<file path="src/rtl/mhsa_pkg.sv">
// mhsa_pkg: shared types and helpers for the mhsa_acc_top datapath stages.
//   scale_state_e   : FSM states of scale_unit
//   LANE_W_DEF      : default signed score lane width
//   SCALE_SHIFT_MIN/MAX : legal range of the scale_unit right shift
//   sat_lane()      : clamp a signed value to a w-bit signed range
package mhsa_pkg;

   typedef enum logic [2:0] {
      StIdle,
      StRead,
      StCalc,
      StWrite,
      StDone
   } scale_state_e;

   localparam int unsigned LANE_W_DEF      = 8;
   localparam int unsigned SCALE_SHIFT_MIN = 1;
   localparam int unsigned SCALE_SHIFT_MAX = 15;

   // Clamp v to [-2^(w-1), 2^(w-1)-1]; w must be 2..31.
   function automatic logic signed [31:0] sat_lane(input logic signed [31:0] v,
                                                   input int unsigned       w);
      logic signed [31:0] hi;
      logic signed [31:0] lo;
      hi = (32'sd1 <<< (w - 1)) - 32'sd1;
      lo = -(32'sd1 <<< (w - 1));
      if (v > hi) begin
         sat_lane = hi;
      end else if (v < lo) begin
         sat_lane = lo;
      end else begin
         sat_lane = v;
      end
   endfunction

endpackage

</file>
<file path="src/rtl/scale_unit_lane.sv">
// scale_lane: one signed score lane, combinational multiply / shift / saturate.
//   lane   in  LANE_W  signed input score
//   scaled out LANE_W  saturated (lane * SCALE_MUL) >>> SCALE_SHIFT
// Build option: SCALE_ROUND_EN adds 2^(SCALE_SHIFT-1) before the shift (round half up);
// without it the shift truncates toward -inf.
module scale_lane
   import mhsa_pkg::*;
#(
   parameter int unsigned LANE_W      = LANE_W_DEF,
   parameter int unsigned SCALE_MUL   = 1,
   parameter int unsigned SCALE_SHIFT = 3
) (
   input  logic [LANE_W-1:0] lane,
   output logic [LANE_W-1:0] scaled
);

   // LANE_W+9 holds the full product; one extra bit keeps the rounding add from overflowing.
   // The saturation helper works on 32 bits, so LANE_W is limited to 22.
   localparam int unsigned PW = LANE_W + 10;

   logic signed [PW-1:0] lane_s;
   logic signed [PW-1:0] mul_s;
   logic signed [PW-1:0] prod;
   logic signed [PW-1:0] shifted;

   assign lane_s = PW'($signed(lane));
   assign mul_s  = PW'($signed({1'b0, 8'(SCALE_MUL)}));
   assign prod   = lane_s * mul_s;

`ifdef SCALE_ROUND_EN
   localparam logic signed [PW-1:0] RoundHalf = PW'(1) << (SCALE_SHIFT - 1);
   assign shifted = (prod + RoundHalf) >>> SCALE_SHIFT;
`else
   assign shifted = prod >>> SCALE_SHIFT;
`endif

   assign scaled = LANE_W'(sat_lane(32'(shifted), LANE_W));

endmodule

</file>
<file path="src/rtl/scale_unit.sv">
// scale_unit: in-place score scaling over NUM_WORDS packed words of one SRAM bar.
// Each word is read, every signed lane is scaled by scale_lane, and the word is written back.
// Three cycles per word (READ, CALC, WRITE); start rise to done = 3*NUM_WORDS+1 cycles.
//   clk, rst      clock, synchronous active-high reset
//   start         level request, held high for the whole run
//   done          high while in DONE
//   write_en_bar  bar write strobe
//   data_in_bar   bar write data (WIDTH)
//   addr_bar      bar address (32)
//   data_out_bar  bar read data, valid one cycle after addr_bar (WIDTH)
// Build option: SCALE_ROUND_EN selects round-half-up in scale_lane; timing is unchanged.
module scale_unit
   import mhsa_pkg::*;
#(
   parameter int unsigned WIDTH       = 64,
   parameter int unsigned LANE_W      = LANE_W_DEF,
   parameter int unsigned NUM_WORDS   = 512,
   parameter int unsigned BASE_ADDR   = 0,
   parameter int unsigned SCALE_MUL   = 1,
   parameter int unsigned SCALE_SHIFT = 3
) (
   input  logic             clk,
   input  logic             rst,
   input  logic             start,
   output logic             done,
   output logic             write_en_bar,
   output logic [WIDTH-1:0] data_in_bar,
   output logic [31:0]      addr_bar,
   input  logic [WIDTH-1:0] data_out_bar
);

   localparam int unsigned LANES = WIDTH / LANE_W;
   localparam int unsigned CNT_W = $clog2(NUM_WORDS + 1);
   localparam logic [CNT_W-1:0] LastWord = CNT_W'(NUM_WORDS - 1);

   if (SCALE_SHIFT < SCALE_SHIFT_MIN || SCALE_SHIFT > SCALE_SHIFT_MAX) begin : g_bad_shift
      $error("scale_unit: SCALE_SHIFT out of range");
   end
   if (WIDTH % LANE_W != 0) begin : g_bad_width
      $error("scale_unit: WIDTH must be a multiple of LANE_W");
   end

   scale_state_e     state_q;
   logic [CNT_W-1:0] word_cnt_q;
   logic [WIDTH-1:0] result_q;
   logic             done_q;
   logic             we_q;
   logic [31:0]      addr_q;
   logic [WIDTH-1:0] scaled_word;

   for (genvar i = 0; i < LANES; i++) begin : g_lane
      scale_lane #(
         .LANE_W      (LANE_W),
         .SCALE_MUL   (SCALE_MUL),
         .SCALE_SHIFT (SCALE_SHIFT)
      ) u_lane (
         .lane   (data_out_bar[i*LANE_W +: LANE_W]),
         .scaled (scaled_word[i*LANE_W +: LANE_W])
      );
   end

   // Outputs are registered alongside the state, so each register is loaded with the
   // value belonging to the state being entered. Anything not set below returns to 0.
   always_ff @(posedge clk) begin
      if (rst) begin
         state_q    <= StIdle;
         word_cnt_q <= '0;
         result_q   <= '0;
         done_q     <= 1'b0;
         we_q       <= 1'b0;
         addr_q     <= '0;
      end else begin
         done_q <= 1'b0;
         we_q   <= 1'b0;
         addr_q <= '0;
         unique case (state_q)
            StIdle: begin
               if (start) begin
                  state_q    <= StRead;
                  word_cnt_q <= '0;
                  addr_q     <= 32'(BASE_ADDR);
               end
            end
            StRead: begin
               state_q <= start ? StCalc : StIdle;
            end
            StCalc: begin
               if (!start) begin
                  state_q <= StIdle;
               end else begin
                  state_q  <= StWrite;
                  result_q <= scaled_word;
                  we_q     <= 1'b1;
                  addr_q   <= 32'(BASE_ADDR) + 32'(word_cnt_q);
               end
            end
            StWrite: begin
               if (!start) begin
                  state_q <= StIdle;
               end else if (word_cnt_q == LastWord) begin
                  state_q <= StDone;
                  done_q  <= 1'b1;
               end else begin
                  state_q    <= StRead;
                  word_cnt_q <= word_cnt_q + 1'b1;
                  addr_q     <= 32'(BASE_ADDR) + 32'(word_cnt_q) + 32'd1;
               end
            end
            StDone: begin
               // No rerun while start stays high; a fresh rise is needed.
               if (!start) begin
                  state_q <= StIdle;
               end else begin
                  done_q <= 1'b1;
               end
            end
            default: state_q <= StIdle;
         endcase
      end
   end

   // rst masks the outputs immediately so a write already on the bar is dropped that cycle.
   assign done         = done_q & ~rst;
   assign write_en_bar = we_q & ~rst;
   assign addr_bar     = rst ? '0 : addr_q;
   assign data_in_bar  = (we_q && !rst) ? result_q : '0;

endmodule

</file>
<file path="config.mk">
export PLATFORM = asap7
export DESIGN_NAME = scale_unit
export DESIGN_NICKNAME = d
export VERILOG_FILES = /design/src/rtl/mhsa_pkg.sv /design/src/rtl/scale_unit_lane.sv /design/src/rtl/scale_unit.sv
export SDC_FILE = /design/constraint.sdc
export NUM_CORES = 1
export LEC_CHECK = 0
export ABC_AREA = 1
export BUFFER_PORTS_ARGS = -buffer_cell BUFx2_ASAP7_75t_R
export CAP_MARGIN = 20
export CORE_MARGIN = 1
export CORE_UTILIZATION = 35
export CORNER = TC
export CTS_BUF_LIST = BUFx8_ASAP7_75t_R
export DETAILED_ROUTE_END_ITERATION = 8
export RECOVER_POWER = 50
export SYNTH_ARGS = -nofsm -noshare
export SYNTH_HDL_FRONTEND = slang
export SYNTH_HIERARCHICAL = 1
export SYNTH_MINIMUM_KEEP_SIZE = 0
export SYNTH_SLANG_ARGS = --single-unit
export TNS_END_PERCENT = 30
</file>
<file path="constraint.sdc">
# times in ps, capacitances in fF
create_clock -name clk -period 240 [get_ports clk]
set_clock_uncertainty 15 [all_clocks]
set_input_delay 24 -clock clk [delete_from_list [all_inputs] [get_ports clk]]
set_output_delay 24 -clock clk [all_outputs]
set_load 5 [all_outputs]
</file>
==> flow_summary.html, run 1 <==
<table>
<tr><th>Metric</th><th>Value</th></tr>
<tr><th colspan="2">Layout</th></tr>
<tr><td>Fillers</td><td>~950</td></tr>
<tr><td>Area Growth Syn to Fin</td><td>27.0%</td></tr>
<tr><td>Final core utilization</td><td>0.456</td></tr>
<tr><td>Layout cell share with drive strength beyond 1</td><td>0.611</td></tr>
<tr><td>Net count reported at finish</td><td>789</td></tr>
<tr><td>Antenna cells</td><td>0</td></tr>
<tr><th colspan="2">Setup path</th></tr>
<tr><td>Worst-case register-to-register setup slack</td><td>-10 ps</td></tr>
<tr><td>Reg-to-reg endpoint</td><td>result_q[22]$_SDFFE_PP0P_</td></tr>
<tr><td>Cell count of the worst reg-to-reg path</td><td>5</td></tr>
<tr><td>Type of origin of the critical path</td><td>flop</td></tr>
<tr><td>Critical-path cell with the highest stage delay</td><td>DFFHQNx1_ASAP7_75t_R</td></tr>
<tr><td>Highest fanout seen on the critical path</td><td>34</td></tr>
<tr><td>Arr. time, crit path</td><td>219 ps</td></tr>
<tr><td>Required time worst endpoint</td><td>201 ps</td></tr>
<tr><td>R2r startpoint</td><td>state_q[0]$_SDFFE_PP0P_</td></tr>
<tr><td>Critical Setup Path Class</td><td>flop to primary output</td></tr>
<tr><td>Largest stage delay, worst path</td><td>~58 ps</td></tr>
<tr><td>Cells along the critical path</td><td>NOR2x1 &gt; BUFx10 &gt; AND2x2 &gt; BUFx3</td></tr>
<tr><td>Worst Setup End Kind</td><td>primary output</td></tr>
<tr><th colspan="2">CTS</th></tr>
<tr><td>Source-to-sink clock delay at the later pin of the worst-skew pair</td><td>54 ps</td></tr>
<tr><td>CTS root buf</td><td>BUFx8_ASAP7_75t_R</td></tr>
<tr><td>Maximum clock path buffer count</td><td>2</td></tr>
<tr><td>TritonCTS sink count</td><td>90</td></tr>
<tr><td>Clock transition at the registers of the reported paths</td><td>19 ps</td></tr>
<tr><td>TritonCTS clock tree</td><td>built</td></tr>
<tr><td>Total CTS buffers</td><td>9</td></tr>
<tr><td>Number of H-tree levels</td><td>3</td></tr>
<tr><th colspan="2">Logic synthesis</th></tr>
<tr><td>Yosys synthesis warning count</td><td>40</td></tr>
<tr><td>Portion of synthesized cell area occupied by the leading cell type</td><td>0.380</td></tr>
<tr><td>Count of state elements after synthesis</td><td>90</td></tr>
<tr><td>Portion of the post-synthesis area used by sequential elements</td><td>0.380</td></tr>
<tr><td>Number of library cell types mapped by synthesis</td><td>24</td></tr>
<tr><td>Leading cell types by total area after synthesis</td><td>DFFHQNx1_ASAP7_75t_R 38%, BUFx2_ASAP7_75t_R 12%, OA21x2_ASAP7_75t_R 10%</td></tr>
<tr><td>Syn Inst Count</td><td>573</td></tr>
<tr><td>Post-Syn Area</td><td>69.2 um2</td></tr>
<tr><td>Library cell with the largest summed area after synthesis</td><td>DFFHQNx1_ASAP7_75t_R</td></tr>
<tr><td>Mapped Avg Cell Area</td><td>0.121 um2</td></tr>
<tr><th colspan="2">Routing</th></tr>
<tr><td>Detailed-route DRC error count</td><td>0</td></tr>
<tr><td>Routed length per placed instance</td><td>1.66 um</td></tr>
<tr><td>Antenna Violating Nets Remaining</td><td>0</td></tr>
<tr><td>Initial DRT Pass Iterations</td><td>4</td></tr>
<tr><td>Total Wirelength</td><td>1.38 mm</td></tr>
<tr><td>Vias after detailed routing</td><td>4798</td></tr>
<tr><td>Detailed router's first-iteration violation count</td><td>69</td></tr>
<tr><td>Per-cell via count in the routed design</td><td>5.79</td></tr>
<tr><th colspan="2">Pwr</th></tr>
<tr><td>Internal</td><td>0.660 mW</td></tr>
<tr><td>Overall Power</td><td>between 0.8 and 0.9 mW</td></tr>
<tr><td>Combinational share of power</td><td>0.136</td></tr>
<tr><td>Power density cells</td><td>10100 nW/um2</td></tr>
<tr><td>Share of power burned in the clock network</td><td>0.342</td></tr>
<tr><td>Static Leakage</td><td>95.8 nW</td></tr>
<tr><td>Share of power burned in registers</td><td>0.522</td></tr>
<tr><td>Net Switching</td><td>about 0.23 mW</td></tr>
<tr><td>Switch share</td><td>0.259</td></tr>
<tr><td>Peak supply drop</td><td>around 3.4 mV</td></tr>
<tr><th colspan="2">Timing</th></tr>
<tr><td>Total negative slack for setup checks</td><td>-981 ps</td></tr>
<tr><td>Setup repair after global routing missed its margin</td><td>yes</td></tr>
<tr><td>Final Cycle Share</td><td>1.08</td></tr>
<tr><td>Number of endpoints with negative hold slack in the final report</td><td>0</td></tr>
<tr><td>Slew at the pin closest to its max-slew limit</td><td>88.0 ps</td></tr>
<tr><td>Max transition margin</td><td>0.725</td></tr>
<tr><td>Final setup margin</td><td>-18.5 ps</td></tr>
<tr><td>Setup violation total in the final timing report</td><td>~120</td></tr>
<tr><td>Slew Limit Fails</td><td>0</td></tr>
<tr><td>Min Tclk post-route</td><td>258 ps</td></tr>
<tr><td>Maximum clock rate</td><td>3870 MHz</td></tr>
<tr><th colspan="2">Floorplan</th></tr>
<tr><td>Initial core utilization</td><td>0.359</td></tr>
<tr><td>Overall die height</td><td>~16 um</td></tr>
<tr><td>Placeable Area</td><td>193 um2</td></tr>
<tr><td>Total Die Area</td><td>roughly 260 um2</td></tr>
<tr><td>Number of I/O pins</td><td>~170</td></tr>
<tr><td>Die boundary width</td><td>16.1 um</td></tr>
<tr><td>Count of standard-cell rows</td><td>51</td></tr>
<tr><th colspan="2">Global route</th></tr>
<tr><td>Total congestion overflow</td><td>0</td></tr>
<tr><td>Gr usage total</td><td>0.0649</td></tr>
<tr><td>Via count of the first global-routing pass</td><td>4803</td></tr>
<tr><td>First-pass GRT wire length</td><td>approximately 2.2 mm</td></tr>
<tr><td>Pin count of the biggest net entering global routing</td><td>38</td></tr>
<tr><th colspan="2">Min path</th></tr>
<tr><td>Hold Crit Class</td><td>primary input to flop</td></tr>
<tr><td>WHS Endpoint</td><td>result_q[49]$_SDFFE_PP0P_</td></tr>
<tr><td>Worst hold stages</td><td>4</td></tr>
<tr><td>Hold path startpoint</td><td>data_out_bar[52]</td></tr>
<tr><th colspan="2">Place</th></tr>
<tr><td>Final weighted congestion of routability-driven global placement</td><td>0.565</td></tr>
<tr><td>Count of buffers from port buffering</td><td>119</td></tr>
<tr><td>HPWL Detailed</td><td>964 um</td></tr>
<tr><th colspan="2">Run</th></tr>
<tr><td>Number of maximum-capacitance violations</td><td>0</td></tr>
<tr><th colspan="2">Run status</th></tr>
<tr><td>Violated checks</td><td>negative setup slack</td></tr>
<tr><td>Outcome</td><td>finished, violations left</td></tr>
</table>
-- how the worst max path moves through the flow --
| stage | slack [ps] | end | startpoint |
|---|---|---|---|
| 6_report | -18 | data_in_bar[32] | we_q$_SDFF_PP0_ |
| 2_1_floorplan | -27 | word_cnt_q[9]$_SDFFE_PP0P_ | word_cnt_q[0]$_SDFFE_PP0P_ |
| 5_1_grt | -28 | data_in_bar[49] | we_q$_SDFF_PP0_ |
| 3_3_place_gp | -12 | word_cnt_q[6]$_SDFFE_PP0P_ | word_cnt_q[1]$_SDFFE_PP0P_ |
| 3_5_place_dp | -13 | word_cnt_q[9]$_SDFFE_PP0P_ | state_q[2]$_SDFFE_PP0P_ |
| 4_1_cts | -18 | data_in_bar[38] | we_q$_SDFF_PP0_ |
-- through the flow --
step | cell area (um2) | hold WS, ps | setup WS (ps) | instances
2_1_floorplan | 70.5 | 22.5 | -27.0 | 593
3_3_place_gp | 78.5 | 38.0 | -12.3 | 743
3_5_place_dp | 78.5 | 38.3 | -13.1 | 743
4_1_cts | 86.9 | 5.09 | -18.1 | 822
5_1_grt | 87.8 | 4.06 | -27.8 | 829
6_report | 87.8 | 7.39 | -18.5 | 829
-- cells in the mapped netlist --
cell	instances
OR3x1_ASAP7_75t_R	1
DFFHQNx1_ASAP7_75t_R	90
NOR2x1_ASAP7_75t_R	52
AND3x1_ASAP7_75t_R	8
NOR2x2_ASAP7_75t_R	5
NAND2x1_ASAP7_75t_R	30
TIELOx1_ASAP7_75t_R	1
AOI21x1_ASAP7_75t_R	23
AND4x2_ASAP7_75t_R	1
OA21x2_ASAP7_75t_R	70
OA22x2_ASAP7_75t_R	31
BUFx3_ASAP7_75t_R	3
INVx2_ASAP7_75t_R	3
AOI22x1_ASAP7_75t_R	1
BUFx2_ASAP7_75t_R	112
INVx1_ASAP7_75t_R	53
OAI21x1_ASAP7_75t_R	4
AND4x1_ASAP7_75t_R	1
AND2x2_ASAP7_75t_R	69
XOR2x2_ASAP7_75t_R	1
NOR3x1_ASAP7_75t_R	1
NAND2x2_ASAP7_75t_R	5
NAND3x1_ASAP7_75t_R	4
AO21x1_ASAP7_75t_R	4
-- cells by family after synthesis --
group / after synthesis / synth area share
buffers and inverters: 171 / 0.158
flip-flops: 90 / 0.380
XOR/XNOR: 1 / 0.00232
AO/OA/AOI/OAI: 133 / 0.221
other: 1 / 0.000633
AND/OR/NAND/NOR: 177 / 0.238
-- repair_timing --
item	4_1_cts	5_1_grt
setup endpoints to repair	99	141
hold endpoints to repair	67	0
pin swaps	0	9
hold buffers	63	0
setup buffers	0	6
gates resized for setup	85	7
cloned	0	1
-- placed cells by master (no fill, tap or decap), drive strengths merged --
cell,count
AND2,69
NOR3,1
DFFHQN,90
AOI21,23
NOR2,57
OAI21,4
AND3,8
TIELO,21
NAND2,35
XOR2,1
AND4,2
NAND3,4
BUF,242
INV,63
OR3,1
AOI22,1
OA22,31
OA21,70
AO21,4
-- final cells by class --
| type | instances | area [um2] | share of cell area |
|---|---|---|---|
| clock buffer | 9 | 1.57 | 0.0179 |
| multi-input combinational | 311 | 32.7 | 0.372 |
| sequential | 90 | 26.2 | 0.299 |
| timing repair buffer | 233 | 20.4 | 0.232 |
| clock inverter | 7 | 0.554 | 0.00631 |
| tap | 102 | 2.97 | 0.0339 |
| inverter | 56 | 2.52 | 0.0287 |
| tie | 21 | 0.919 | 0.0105 |
-- power groups by stage --
stage	Combinational (mW)	Clock, mW	Sequential, mW
finish	0.122	0.304	0.465
global route	0.128	0.325	0.464
CTS	0.118	0.313	0.465
detailed placement	0.100	0	0.482
global placement	0.0991	0	0.482
floorplan	0.0949	0	0.482
-- per-layer routing --
layer,vias up,GRT usage,wire length (um)
M5,0,0.0266,64
M6,0,0,0
M2,2483,0.139,545
M4,72,0.0322,143
M3,236,0.121,624
M7,-,0,0
M1,2007,-,-
-- worst max-delay path: cells and delay by family, from the launching register on --
family,cells,cell delay [ps]
buffers and inverters,2,54
flip-flops,1,58
AND/OR/NAND/NOR,2,45
-- flip-flops by register name, indices dropped and copies added (netlist names) --
signal      flops
result_q       64
addr_q         11
word_cnt_q     10
state_q         3
done_q          1
we_q            1
(Power assumes the default switching activity.)
==> inputs of run 2 (changes only) <==
SETUP_SLACK_MARGIN = 15.0   (was unset)
==> flow_summary.html, run 2 (synthesized netlist as in run 1, its figures left out) <==
<table>
<tr><th>Metric</th><th>Value</th></tr>
<tr><th colspan="2">Run status</th></tr>
<tr><td>Outcome</td><td>finished, violations left</td></tr>
<tr><td>Violated checks</td><td>negative setup slack</td></tr>
<tr><th colspan="2">Setup path</th></tr>
<tr><td>Required time worst endpoint</td><td>201 ps</td></tr>
<tr><td>Critical-path cell with the highest stage delay</td><td>DFFHQNx1_ASAP7_75t_R</td></tr>
<tr><td>Bufs and invs on worst path</td><td>2</td></tr>
<tr><td>Type of origin of the critical path</td><td>flop</td></tr>
<tr><td>Reg-to-reg endpoint</td><td>result_q[16]$_SDFFE_PP0P_</td></tr>
<tr><td>Cells along the critical path</td><td>NOR2x1 &gt; BUFx10 &gt; AND2x2 &gt; BUFx3</td></tr>
<tr><td>Highest fanout seen on the critical path</td><td>34</td></tr>
<tr><td>Worst-case register-to-register setup slack</td><td>-8 ps</td></tr>
<tr><td>Critical Setup Path Class</td><td>flop to primary output</td></tr>
<tr><td>Largest stage delay, worst path</td><td>approximately 57 ps</td></tr>
<tr><td>Arr. time, crit path</td><td>220 ps</td></tr>
<tr><td>Worst Setup End Kind</td><td>primary output</td></tr>
<tr><td>Kind of cell adding the most delay to the critical path</td><td>flip-flops</td></tr>
<tr><td>R2r startpoint</td><td>state_q[2]$_SDFFE_PP0P_</td></tr>
<tr><td>Cell count of the worst reg-to-reg path</td><td>5</td></tr>
<tr><th colspan="2">CTS</th></tr>
<tr><td>TritonCTS sink count</td><td>90</td></tr>
<tr><td>Maximum clock path buffer count</td><td>2</td></tr>
<tr><td>TritonCTS clock tree</td><td>built</td></tr>
<tr><td>CTS root buf</td><td>BUFx8_ASAP7_75t_R</td></tr>
<tr><td>Total CTS buffers</td><td>9</td></tr>
<tr><td>Source-to-sink clock delay at the later pin of the worst-skew pair</td><td>55 ps</td></tr>
<tr><td>Number of H-tree levels</td><td>3</td></tr>
<tr><td>Clock transition at the registers of the reported paths</td><td>around 18 ps</td></tr>
<tr><th colspan="2">Layout</th></tr>
<tr><td>Register with the most flip-flops</td><td>result_q</td></tr>
<tr><td>Final core utilization</td><td>0.458</td></tr>
<tr><td>Registers with the most flip-flops</td><td>result_q (64), addr_q (11), word_cnt_q (10)</td></tr>
<tr><td>Fillers</td><td>980</td></tr>
<tr><td>Antenna cells</td><td>0</td></tr>
<tr><td>Area taken by flip-flops and latches</td><td>26.2 um2</td></tr>
<tr><td>Multi-input gate area in the final layout</td><td>33.2 um2</td></tr>
<tr><td>Layout cell share with drive strength beyond 1</td><td>0.614</td></tr>
<tr><td>Commonest cells after routing, fill and taps aside</td><td>116 x BUFx2_ASAP7_75t_R, 90 x DFFHQNx1_ASAP7_75t_R, 70 x OA21x2_ASAP7_75t_R</td></tr>
<tr><td>Commonest non-fill, non-tap cell in the layout</td><td>BUFx2_ASAP7_75t_R</td></tr>
<tr><td>Largest register FFs</td><td>64</td></tr>
<tr><td>Area Growth Syn to Fin</td><td>27.5%</td></tr>
<tr><td>Net count reported at finish</td><td>about 800</td></tr>
<tr><th colspan="2">Timing</th></tr>
<tr><td>Number of endpoints with negative hold slack in the final report</td><td>0</td></tr>
<tr><td>Final Cycle Share</td><td>1.08</td></tr>
<tr><td>Min Tclk post-route</td><td>259 ps</td></tr>
<tr><td>Max transition margin</td><td>0.724</td></tr>
<tr><td>Total negative slack for setup checks</td><td>-968 ps</td></tr>
<tr><td>Setup violation total in the final timing report</td><td>101</td></tr>
<tr><td>Setup repair after global routing missed its margin</td><td>yes</td></tr>
<tr><td>Slew Limit Fails</td><td>0</td></tr>
<tr><td>Final worst hold slack</td><td>between 4 and 5 ps</td></tr>
<tr><td>Slew at the pin closest to its max-slew limit</td><td>88.3 ps</td></tr>
<tr><td>Maximum clock rate</td><td>3850 MHz</td></tr>
<tr><td>Final setup margin</td><td>-19.4 ps</td></tr>
<tr><th colspan="2">Global route</th></tr>
<tr><td>Gr usage total</td><td>0.0680</td></tr>
<tr><td>Via count of the first global-routing pass</td><td>4859</td></tr>
<tr><td>Total congestion overflow</td><td>0</td></tr>
<tr><td>First-pass GRT wire length</td><td>2.30 mm</td></tr>
<tr><td>Pin count of the biggest net entering global routing</td><td>36</td></tr>
<tr><th colspan="2">Floorplan</th></tr>
<tr><td>Total Die Area</td><td>approximately 260 um2</td></tr>
<tr><td>Initial core utilization</td><td>0.359</td></tr>
<tr><td>Die boundary width</td><td>~16 um</td></tr>
<tr><td>Count of standard-cell rows</td><td>slightly above 50</td></tr>
<tr><td>Overall die height</td><td>16.1 um</td></tr>
<tr><td>Placeable Area</td><td>193 um2</td></tr>
<tr><td>Number of I/O pins</td><td>165</td></tr>
<tr><th colspan="2">Pwr</th></tr>
<tr><td>Power density cells</td><td>10300 nW/um2</td></tr>
<tr><td>Overall Power</td><td>slightly above 0.9 mW</td></tr>
<tr><td>Static Leakage</td><td>96.6 nW</td></tr>
<tr><td>Peak supply drop</td><td>roughly 3.0 mV</td></tr>
<tr><th colspan="2">Place</th></tr>
<tr><td>HPWL Detailed</td><td>982 um</td></tr>
<tr><td>Final weighted congestion of routability-driven global placement</td><td>0.550</td></tr>
<tr><td>Count of buffers from port buffering</td><td>119</td></tr>
<tr><th colspan="2">Min path</th></tr>
<tr><td>WHS Endpoint</td><td>state_q[0]$_SDFFE_PP0P_</td></tr>
<tr><td>Hold Crit Class</td><td>primary input to flop</td></tr>
<tr><td>Worst hold stages</td><td>3</td></tr>
<tr><td>Hold path startpoint</td><td>rst</td></tr>
<tr><th colspan="2">Routing</th></tr>
<tr><td>Per-cell via count in the routed design</td><td>5.82</td></tr>
<tr><td>Detailed-route DRC error count</td><td>0</td></tr>
<tr><td>Detailed router's first-iteration violation count</td><td>66</td></tr>
<tr><td>Routed length per placed instance</td><td>roughly 1.7 um</td></tr>
<tr><td>Antenna Violating Nets Remaining</td><td>0</td></tr>
<tr><td>Initial DRT Pass Iterations</td><td>3</td></tr>
<tr><td>Vias after detailed routing</td><td>approximately 4800</td></tr>
<tr><td>Total Wirelength</td><td>1.39 mm</td></tr>
<tr><th colspan="2">Run</th></tr>
<tr><td>Number of maximum-capacitance violations</td><td>0</td></tr>
</table>
-- run 2: cell type report --
class	count	area share
clock buffer	10	0.0198
tie	21	0.0104
multi-input combinational	311	0.377
tap	102	0.0337
timing repair buffer	223	0.227
sequential	90	0.298
inverter	56	0.0284
clock inverter	6	0.00562
-- run 2: worst reg2reg max path: stages (launching register included) --
cell and delay, ps:
DFFHQNx1_ASAP7_75t_R 67, INVx2_ASAP7_75t_R 18, NOR2x2_ASAP7_75t_R 18, AND3x1_ASAP7_75t_R 28
BUFx3_ASAP7_75t_R 47, OA22x2_ASAP7_75t_R 43
-- run 2: metal layers --
metal | vias up | track usage | wire [um]
M7 | - | 0 | 0
M1 | 1987 | - | -
M4 | 64 | 0.0361 | 151
M3 | 239 | 0.130 | 629
M2 | 2477 | 0.145 | 557
M5 | 0 | 0.0233 | 53
M6 | 0 | 0 | 0
-- run 2: worst max path at each step --
stage          slack, ps                        from  cells past startpoint                          to
3_3_place_gp         -16  word_cnt_q[1]$_SDFFE_PP0P_                      7  word_cnt_q[6]$_SDFFE_PP0P_
4_1_cts              -19             we_q$_SDFF_PP0_                      4             data_in_bar[54]
2_1_floorplan        -27  word_cnt_q[0]$_SDFFE_PP0P_                      6  word_cnt_q[9]$_SDFFE_PP0P_
6_report             -19             we_q$_SDFF_PP0_                      4             data_in_bar[53]
5_1_grt              -29             we_q$_SDFF_PP0_                      4             data_in_bar[45]
3_5_place_dp         -20  word_cnt_q[1]$_SDFFE_PP0P_                      6  word_cnt_q[9]$_SDFFE_PP0P_
-- run 2: power by group --
part / internal, mW / switching (mW) / leakage (nW)
Combinational: 0.0575 / 0.0632 / 73.9
Clock: 0.153 / 0.166 / 2.95
Sequential: 0.461 / 0.00422 / 19.8
Total: 0.672 / 0.233 / 96.6
-- run 2: through the flow --
stage,std cells,worst slack [ps],cell area [um2]
2_1_floorplan,593,-27.0,70.7
3_3_place_gp,739,-16.5,78.1
3_5_place_dp,739,-19.6,78.1
4_1_cts,819,-18.9,88.1
5_1_grt,819,-28.6,88.2
6_report,819,-19.4,88.2
-- run 2: repair_timing --
item | in CTS | in global routing
gates resized for setup | 113 | 6
pin swaps | 34 | 28
setup buffers | 4 | 0
cloned | 0 | 0
hold buffers | 60 | 0
setup endpoints to repair | 151 | 151
endpoints found under the hold margin | 65 | 0
==> inputs of run 3 (changes only) <==
CTS_BUF_LIST = unset   (was BUFx8_ASAP7_75t_R)
==> flow_summary.html, run 3 (synthesized netlist as in run 1, its figures left out) <==
<table>
<tr><th>Metric</th><th>Value</th></tr>
<tr><th colspan="2">Floorplan</th></tr>
<tr><td>Overall die height</td><td>16.1 um</td></tr>
<tr><td>Total Die Area</td><td>258 um2</td></tr>
<tr><td>Number of I/O pins</td><td>165</td></tr>
<tr><td>Placeable Area</td><td>a little under 200 um2</td></tr>
<tr><td>Die boundary width</td><td>16.1 um</td></tr>
<tr><td>Initial core utilization</td><td>0.359</td></tr>
<tr><td>Count of standard-cell rows</td><td>51</td></tr>
<tr><th colspan="2">Timing</th></tr>
<tr><td>Maximum clock rate</td><td>3660 MHz</td></tr>
<tr><td>Final Cycle Share</td><td>1.14</td></tr>
<tr><td>Slew at the pin closest to its max-slew limit</td><td>121 ps</td></tr>
<tr><td>Setup repair after global routing missed its margin</td><td>yes</td></tr>
<tr><td>Total negative slack for setup checks</td><td>-1836 ps</td></tr>
<tr><td>Slew Limit Fails</td><td>0</td></tr>
<tr><td>Min Tclk post-route</td><td>273 ps</td></tr>
<tr><td>Max transition margin</td><td>0.621</td></tr>
<tr><td>Setup violation total in the final timing report</td><td>between 70 and 80</td></tr>
<tr><td>Number of endpoints with negative hold slack in the final report</td><td>0</td></tr>
<tr><td>Final setup margin</td><td>-33.3 ps</td></tr>
<tr><th colspan="2">Setup path</th></tr>
<tr><td>Type of origin of the critical path</td><td>flop</td></tr>
<tr><td>Critical-path cell with the highest stage delay</td><td>DFFHQNx1_ASAP7_75t_R</td></tr>
<tr><td>Required time worst endpoint</td><td>~200 ps</td></tr>
<tr><td>Arr. time, crit path</td><td>roughly 230 ps</td></tr>
<tr><td>Critical Setup Path Class</td><td>flop to primary output</td></tr>
<tr><td>Cells along the critical path</td><td>NOR2x1 &gt; BUFx10 &gt; AND2x2 &gt; BUFx3</td></tr>
<tr><td>Worst Setup End Kind</td><td>primary output</td></tr>
<tr><td>Highest fanout seen on the critical path</td><td>34</td></tr>
<tr><td>Largest stage delay, worst path</td><td>60 ps</td></tr>
<tr><th colspan="2">Layout</th></tr>
<tr><td>Commonest non-fill, non-tap cell in the layout</td><td>BUFx2_ASAP7_75t_R</td></tr>
<tr><td>Layout cell share with drive strength beyond 1</td><td>0.625</td></tr>
<tr><td>Fillers</td><td>slightly below 1000</td></tr>
<tr><td>Commonest cells after routing, fill and taps aside</td><td>158 x BUFx2_ASAP7_75t_R, 90 x DFFHQNx1_ASAP7_75t_R, 70 x OA21x2_ASAP7_75t_R</td></tr>
<tr><td>Net count reported at finish</td><td>817</td></tr>
<tr><td>Largest register FFs</td><td>64</td></tr>
<tr><td>Antenna cells</td><td>0</td></tr>
<tr><td>Area Growth Syn to Fin</td><td>29.6%</td></tr>
<tr><td>Registers with the most flip-flops</td><td>result_q (64), addr_q (11), word_cnt_q (10)</td></tr>
<tr><td>Register with the most flip-flops</td><td>result_q</td></tr>
<tr><th colspan="2">Place</th></tr>
<tr><td>Final weighted congestion of routability-driven global placement</td><td>0.550</td></tr>
<tr><td>Dpl ws</td><td>-19.6 ps</td></tr>
<tr><td>Count of buffers from port buffering</td><td>119</td></tr>
<tr><td>HPWL Detailed</td><td>982 um</td></tr>
<tr><th colspan="2">Pwr</th></tr>
<tr><td>Power density cells</td><td>9540 nW/um2</td></tr>
<tr><td>Combinational share of power</td><td>0.151</td></tr>
<tr><td>Share of power burned in registers</td><td>0.540</td></tr>
<tr><td>Overall Power</td><td>0.855 mW</td></tr>
<tr><td>Switch share</td><td>0.269</td></tr>
<tr><td>Peak supply drop</td><td>3.10 mV</td></tr>
<tr><td>Static Leakage</td><td>approximately 97 nW</td></tr>
<tr><td>Share of power burned in the clock network</td><td>0.309</td></tr>
<tr><td>Net Switching</td><td>roughly 0.23 mW</td></tr>
<tr><td>Internal</td><td>about 0.63 mW</td></tr>
<tr><th colspan="2">Routing</th></tr>
<tr><td>Antenna Violating Nets Remaining</td><td>0</td></tr>
<tr><td>Routed length per placed instance</td><td>~1.7 um</td></tr>
<tr><td>Vias after detailed routing</td><td>between 4000 and 5000</td></tr>
<tr><td>Per-cell via count in the routed design</td><td>roughly 5.8</td></tr>
<tr><td>Initial DRT Pass Iterations</td><td>4</td></tr>
<tr><td>Detailed-route DRC error count</td><td>0</td></tr>
<tr><td>M2 wire length</td><td>566 um</td></tr>
<tr><td>Routed M3 length</td><td>~660 um</td></tr>
<tr><td>Wire length on M4</td><td>158 um</td></tr>
<tr><td>Detailed router's first-iteration violation count</td><td>58</td></tr>
<tr><td>Total Wirelength</td><td>1.44 mm</td></tr>
<tr><th colspan="2">CTS</th></tr>
<tr><td>TritonCTS clock tree</td><td>built</td></tr>
<tr><td>Clock transition at the registers of the reported paths</td><td>around 28 ps</td></tr>
<tr><td>TritonCTS sink count</td><td>90</td></tr>
<tr><td>Number of H-tree levels</td><td>3</td></tr>
<tr><td>Total CTS buffers</td><td>9</td></tr>
<tr><td>CTS root buf</td><td>BUFx4_ASAP7_75t_R</td></tr>
<tr><td>Maximum clock path buffer count</td><td>2</td></tr>
<tr><td>Source-to-sink clock delay at the later pin of the worst-skew pair</td><td>65 ps</td></tr>
<tr><th colspan="2">Run status</th></tr>
<tr><td>Violated checks</td><td>negative setup slack</td></tr>
<tr><td>Outcome</td><td>finished, violations left</td></tr>
<tr><th colspan="2">Run</th></tr>
<tr><td>Number of maximum-capacitance violations</td><td>0</td></tr>
<tr><th colspan="2">Global route</th></tr>
<tr><td>Gr usage total</td><td>0.0692</td></tr>
<tr><td>Total congestion overflow</td><td>0</td></tr>
<tr><td>First-pass GRT wire length</td><td>2.35 mm</td></tr>
<tr><td>Via count of the first global-routing pass</td><td>5008</td></tr>
<tr><td>Pin count of the biggest net entering global routing</td><td>36</td></tr>
<tr><th colspan="2">Min path</th></tr>
<tr><td>Hold Crit Class</td><td>primary input to flop</td></tr>
</table>
## run 3: cell count changes in the layout (fill, tap and decap cells not counted), sizes merged
| cell | delta |
|---|---|
| INV | -1 |
| BUF | +39 |
## run 3: layer usage
| metal | track usage | vias to the layer above | part of all wire |
|---|---|---|---|
| M2 | 0.147 | 2571 | 0.39 |
| M1 | - | 2063 | - |
| M3 | 0.134 | 258 | 0.46 |
| M6 | 0 | 0 | 0 |
| M5 | 0.0227 | 0 | 0.036 |
| M4 | 0.0357 | 64 | 0.11 |
| M7 | 0 | - | 0 |
## run 3: worst paths after layout
path                            from                         end  slack (ps)  depth (start not counted)
max reg2reg  state_q[0]$_SDFFE_PP0P_  word_cnt_q[1]$_SDFFE_PP0P_         -27                          7
min                            start  word_cnt_q[6]$_SDFFE_PP0P_           8                          6
min reg2reg  state_q[2]$_SDFFE_PP0P_     state_q[1]$_SDFFE_PP0P_          46                          1
max                  we_q$_SDFF_PP0_             data_in_bar[53]         -33                          4
## run 3: power groups by stage
stage               Sequential, mW  Combinational [mW]  Clock [mW]
floorplan                    0.482              0.0953           0
global placement             0.482              0.0984           0
detailed placement           0.482              0.0994           0
CTS                          0.462               0.128       0.272
global route                 0.462               0.135       0.285
finish                       0.462               0.129       0.264
## run 3: worst max-delay path, delay by kind of cell, from the launching register on
| family | cells | cell delay, ps |
|---|---|---|
| DFF | 1 | 60 |
| and+or+nand+nor | 2 | 46 |
| buffers and inverters | 2 | 55 |
## run 3: final cells by class
| class | count | area (um2) | share of cell area |
|---|---|---|---|
| clock inverters | 5 | 0.437 | 0.00488 |
| flip-flops and latches | 90 | 26.2 | 0.293 |
| well taps | 102 | 2.97 | 0.0332 |
| clock buffers | 11 | 1.24 | 0.0138 |
| inverters | 56 | 2.51 | 0.0280 |
| repair buffers | 261 | 22.5 | 0.251 |
| tie cells | 21 | 0.919 | 0.0102 |
| multi-input cells | 311 | 32.8 | 0.366 |
## run 3: stage by stage
step,utilization,area [um2],hold WS [ps],std cells
6_report,0.465,89.6,8.00,857
5_1_grt,0.465,89.6,4.29,857
4_1_cts,0.464,89.4,0.285,855
3_5_place_dp,0.405,78.1,38.2,739
3_3_place_gp,0.405,78.1,37.9,739
2_1_floorplan,-,70.7,22.4,593
## run 3: repair_timing
item,4_1_cts,5_1_grt
hold buffers,100,2
gates resized for setup,103,4
endpoints found under the setup margin,152,153
pin swaps,11,12
setup buffers,0,0
endpoints found under the hold margin,66,5
